$ cat src/rtl/param_updown_counter.sv
// Modulo-MODULUS up/down counter with parallel load, p/t enables, cascade carry and sticky wrap flag.
// Optional macro PARAM_COUNTER_SAT_EN: hold at the terminal value instead of wrapping.
module param_updown_counter #(
  parameter int WIDTH   = 4,
  parameter int MODULUS = 16
) (
  input  logic             clk,
  input  logic             clr,
  input  logic             ld,
  input  logic             p,
  input  logic             t,
  input  logic             up,
  input  logic [WIDTH-1:0] D,
  output logic [WIDTH-1:0] Q,
  output logic             co,
  output logic             ovf
);

  localparam logic [WIDTH-1:0] TOP     = WIDTH'(MODULUS - 1);
  localparam logic [WIDTH:0]   MOD_EXT = (WIDTH + 1)'(MODULUS);

  logic [WIDTH-1:0] q_reg, q_next;
  logic             ovf_reg, ovf_next;
  logic             at_term;
  logic             count_en;

  assign at_term  = up ? (q_reg == TOP) : (q_reg == '0);
  assign count_en = p & t;
  assign co       = t & at_term;
  assign Q        = q_reg;
  assign ovf      = ovf_reg;

  always_comb begin
    q_next   = q_reg;
    ovf_next = ovf_reg;
    if (ld) begin
      // Out-of-range load data clamps to the top of the sequence.
      q_next   = ({1'b0, D} < MOD_EXT) ? D : TOP;
      ovf_next = 1'b0;
    end else if (count_en) begin
      if (at_term) begin
        ovf_next = 1'b1;
`ifdef PARAM_COUNTER_SAT_EN
        q_next   = q_reg;
`else
        q_next   = up ? '0 : TOP;
`endif
      end else begin
        q_next = up ? (q_reg + 1'b1) : (q_reg - 1'b1);
      end
    end
  end

  always_ff @(posedge clk) begin
    if (clr) begin
      q_reg   <= '0;
      ovf_reg <= 1'b0;
    end else begin
      q_reg   <= q_next;
      ovf_reg <= ovf_next;
    end
  end

endmodule

$ cat config.mk
export PLATFORM = asap7
export DESIGN_NAME = param_updown_counter
export DESIGN_NICKNAME = d
export VERILOG_FILES = /design/src/rtl/param_updown_counter.sv
export SDC_FILE = /design/constraint.sdc
export NUM_CORES = 1
export LEC_CHECK = 0
export ABC_CLOCK_PERIOD_IN_PS = 422
export BUFFER_PORTS_ARGS = -buffer_cell BUFx2_ASAP7_75t_R
export CORE_AREA = 1 1 5.1 5.3
export CORNER = BC
export DETAILED_ROUTE_END_ITERATION = 7
export DIE_AREA = 0 0 6.1 6.3
export PLACE_DENSITY = 0.61
export SLEW_MARGIN = 20
export SYNTH_ARGS = -nofsm -noshare
export SYNTH_HDL_FRONTEND = slang
export SYNTH_SLANG_ARGS = --single-unit
$ cat constraint.sdc
# times in ps, capacitances in fF
create_clock -name clk -period 422 [get_ports clk]
set_input_delay 42.2 -clock clk [delete_from_list [all_inputs] [get_ports clk]]
set_output_delay 42.2 -clock clk [all_outputs]
set_load 2 [all_outputs]
=== Yosys cells after proc, flatten, opt, wreduce, memory -nomap -nowiden ===
Cells that the tools add are included.

* Bits in registers: 5
* Output and inout bits: 6

* Mux-type cells: 6
* Reductions and logical operators: 4
* Equality and inequality tests: 1
* Add/sub/neg operators: 2
* Bitwise gates (word level): 2

{| class="wikitable"
|+ Operator list
! kind !! number
|-
| 2-to-1 mux 4 bit || 5
|-
| adder 4 x 1 -> 4 bit (second input constant) || 1
|-
| == test 4 bit (second input constant) || 1
|-
| logical NOT 4 bit || 1
|-
| subtractor 4 x 1 -> 4 bit (second input constant) || 1
|-
| AND 1 bit || 2
|-
| AND reduction 2 bit || 1
|-
| nonzero test 2 bit || 1
|-
| OR reduction 2 bit || 1
|-
| 2-to-1 mux 1 bit || 1
|}

=== Longest topological paths before layout ===
* Depth after elaboration: 5
* Gate-level depth with buffers: 6
* Gate-level depth less buffers: 6

=== Worst setup path after synthesis ===
OpenSTA, ideal clock, no wires.

* Kind: flip-flop to flip-flop
* Start point: register q_reg[1] (netlist: Q[1])
* End point: register q_reg[2] (netlist: Q[2])
* Stages on the path, launching flop included: 7
* Data arrival time: 161.5 ps
* Data required time: 411.9 ps
* Period minus slack after synthesis: 171.6 ps
* Path slack: 250.4 ps
* Cells stage by stage: DFFHQNx1 INVx2 FAx1 XNOR2x2 NOR2x1 XNOR2x2 OA211x2

* Longest elaborated chain between the ends: 5
* Elaborated cells on any way between the ends: 9

{| class="wikitable"
|+ RTL lines
! element !! RTL line !! RTL
|-
| start: declaration || 22 || <nowiki>logic [WIDTH-1:0] q_reg, q_next;</nowiki>
|-
| start signal: assignment || 59 || <nowiki>q_reg <= q_next;</nowiki>
|-
| subtractor 4 x 1 -> 4 bit (tied with other cells) || 49 || <nowiki>q_next = up ? (q_reg + 1'b1) : (q_reg - 1'b1);</nowiki>
|-
| 2-to-1 mux 4 bit or 2-to-1 mux 1 bit (tied branches) || 49, 27 ||
|-
| 2-to-1 mux 4 bit (*) || 41 || <nowiki>if (at_term) begin</nowiki>
|-
| 2-to-1 mux 4 bit (*) || 40 || <nowiki>end else if (count_en) begin</nowiki>
|-
| 2-to-1 mux 4 bit (*) || 36 || <nowiki>if (ld) begin</nowiki>
|}

Every way passes the cells marked *; elsewhere a longest branch is shown, timed or not. The select of a mux whose other input is x is not followed.
A chain may end at the register's enable or synchronous reset.

=== Worst setup path after layout ===
* Start point: register q_reg[1] (netlist: Q[1])
* End point: output co

* Longest elaborated chain between the ends: 3
* Elaborated cells on any way between the ends: 4

{| class="wikitable"
|+ RTL lines
! element !! RTL line !! RTL
|-
| == test 4 bit or logical NOT 4 bit (tied branches) || 27 || <nowiki>assign at_term = up ? (q_reg == TOP) : (q_reg == '0);</nowiki>
|-
| 2-to-1 mux 1 bit (*) || 27 ||
|-
| AND 1 bit (*) || 29 || <nowiki>assign co = t & at_term;</nowiki>
|-
| end: declaration || 15 || <nowiki>output logic co,</nowiki>
|}

Every way passes the cells marked *; elsewhere a longest branch is shown, timed or not.

==> results.yml <==
status:
  status: "finished clean"
die:
  coreArea_um2: 16.40
  die_w_um: 6.100
  io-pin-count: 16
  die_area_um2: 38.43
  start_util: 0.3289
  die_y_um: 6.300
  rows: 15
min_path:
  worstHoldPathCells: 2
  min-delay-path-class: "in2reg"
  worstHoldStart: "clr"
  whs_endpoint: "Q[3]"
power:
  p_per_area_nw_per_um2: 7887
  p_leak_nw: 4.355
  ir_worst_vdd_v: 0.002142
final_layout:
  fill_cells: 89
  area_growth_syn_to_layout_pct: 40.53
  stdcell_count: 91
  largest_reg_flops: 4
  final_layout_size_suffix_gt1_frac: 0.6066
  fin_nets: 73
  antennaDiodeCount: 0
clock_network:
  cts_tree: "done"
  clock-sinks: 5
  max-clock-path-buffers: 2
  cts_setup_buffers: 0
  clock-root-buffer: "BUFx2"
  cts_resized: 0
  htree_levels: 1
  numCtsBuffers: 3
  ctsHoldBuffers: 0
  clock_latency_ps: 26
  clkTransAtPathRegs_ps: 9
timing:
  setup_viol: 0
  hold_violations: 0
  period_needed_ps: 198.0
  max-slew-margin-rel: 0.8782
  rsz0062_at_grt: "no"
  max_clock_freq_mhz: 5051
  period_share: 0.4691
  finalSetupTns_ps: 0
  finalMaxSlewViolations: 0
  worstMarginPinSlew_ps: 38.96
  skew_ps: 0.8888
routing:
  drtAntennaViolNets: 0
  wl_per_cell_um: 1.077
  wl_m4_um: 11
  drc: 0
  via_per_inst: 4.868
  vias: 443
  first_iter_violations: 13
  wl_um: 98
  wl_m2_um: 34
  firstDrtPassIters: 2
  dr_wl_m3_um: 47
setup_path:
  path_class: "reg2out"
  arrival_ps: 156
  path_max_fanout: 5
  r2r-end: "Q[2]"
  startpoint_type: "register"
  reg2reg_slack_ps: 252
  r2r_cells: 6
  reg2reg_from: "Q[1]"
  required_ps: 380
  crit_path_end_kind: "output port"
yosys:
  ys_seq_area_frac: 0.2703
  yosysUniqueCellTypes: 20
  ys_ff_latch: 5
  syn_inst: 43
  synth.avg_cell_area_um2: 0.1255
  ys_warn_count: 1
  synth_nets: 54
  netlist_area_um2: 5.395
global_routing:
  grt_pass1_vias: 458
  grt_overflow: 0
  grt_max_degree: 10
  grtUsageTotal: 0.03679
  grt_pass1_wl_um: 171
place:
  dp.cells: 87
  hpwl_um: 85.40
  port_buffers: 15
  gp_congestion: 0.4574
run:
  maxCapViolations: 0
[worst max-delay path, cell delays in order, from the launching register on]
cell and delay, ps:
DFFHQNx1 48, INVx2 16, AND5x1 33, OA21x2 17, BUFx2 14
[cell usage after synthesis]
cell type | instances | area, um^2
AND2x2 | 1 | 0.08748
AND3x1 | 1 | 0.08748
AND5x1 | 2 | 0.2333
AO21x1 | 3 | 0.2624
AOI211x1 | 1 | 0.1750
AOI22x1 | 1 | 0.1458
BUFx2 | 1 | 0.07290
DFFHQNx1 | 5 | 1.458
FAx1 | 1 | 0.2041
INVx1 | 3 | 0.1312
INVx2 | 4 | 0.2333
INVx4 | 1 | 0.08748
NAND2x1 | 2 | 0.1750
NOR2x1 | 3 | 0.2624
OA211x2 | 3 | 0.3499
OA21x2 | 3 | 0.3062
OAI22x1 | 1 | 0.1458
OR2x2 | 1 | 0.08748
OR3x1 | 1 | 0.08748
XNOR2x2 | 5 | 0.8019
[cells by family after synthesis]
family | synth area share
and+or+nand+nor | 0.1892
buffers and inverters | 0.09730
DFF | 0.2703
adders and majority gates | 0.03784
xor gates and xnor gates | 0.1486
AOI/OAI and AO/OA | 0.2568
[routing by layer]
layer | share of wire | GRT usage | vias to the layer above
M7 | 0 | 0 | -
M6 | 0 | 0 | 0
M5 | 0.051 | 0.008705 | 0
M4 | 0.11 | 0.04014 | 10
M3 | 0.48 | 0.07079 | 21
M2 | 0.35 | 0.06289 | 233
M1 | - | - | 179
[worst max-delay path by stage]
stage	from	end	slack (ps)	cells past startpoint
final	Q[1]	co	224	4
after global routing	Q[1]	co	219	4
after CTS	Q[0]	co	223	4
after detailed placement	up	Q[2]	244	7
after global placement	up	Q[2]	245	7
after floorplan	Q[1]	Q[2]	250	6
[where the power goes]
part	internal [mW]	switching, mW
Clock	0.0124	0.00761
Combinational	0.0105	0.00797
Sequential	0.0194	0.00187
Total	0.0424	0.0174
[through the flow]
| step | total power [mW] | area (um^2) | worst slack (ps) | utilization | hold WS, ps |
|---|---|---|---|---|---|
| 6_report | 0.05980 | 7.582 | 224.0 | 0.4622 | 26.48 |
| 5_1_grt | 0.06208 | 7.582 | 218.9 | 0.4622 | 25.26 |
| 3_3_place_gp | 0.04033 | 7.290 | 245.1 | 0.4444 | 51.31 |
| 4_1_cts | 0.06019 | 7.582 | 223.4 | 0.4622 | 25.90 |
| 3_5_place_dp | 0.04034 | 7.290 | 243.7 | 0.4444 | 51.15 |
| 2_1_floorplan | 0.03524 | 5.395 | 250.4 | - | 37.24 |
[cell usage in the layout (no fill, tap or decap)]
| cell | n |
|---|---|
| OR2x2 | 1 |
| OA211x2 | 3 |
| NAND2x1 | 2 |
| AND3x1 | 1 |
| INVx2 | 4 |
| OR3x1 | 1 |
| AO21x1 | 3 |
| AND5x1 | 2 |
| AOI211x1 | 1 |
| NOR2x1 | 3 |
| XNOR2x2 | 5 |
| AOI22x1 | 1 |
| OA21x2 | 3 |
| OAI22x1 | 1 |
| DFFHQNx1 | 5 |
| AND2x2 | 1 |
| INVx1 | 3 |
| INVx4 | 1 |
| BUFx2 | 19 |
| FAx1 | 1 |
[layout make-up]
| type | count | area [um^2] | share of cell area |
|---|---|---|---|
| Timing Repair Buffer | 15 | 1.094 | 0.1442 |
| Inverter | 8 | 0.4520 | 0.05962 |
| Tap cell | 30 | 0.8748 | 0.1154 |
| Clock buffer | 4 | 0.2916 | 0.03846 |
| Sequential cell | 5 | 1.458 | 0.1923 |
| Multi-Input combinational cell | 29 | 3.412 | 0.4500 |
Note: power is estimated with default switching activity, not from simulation.
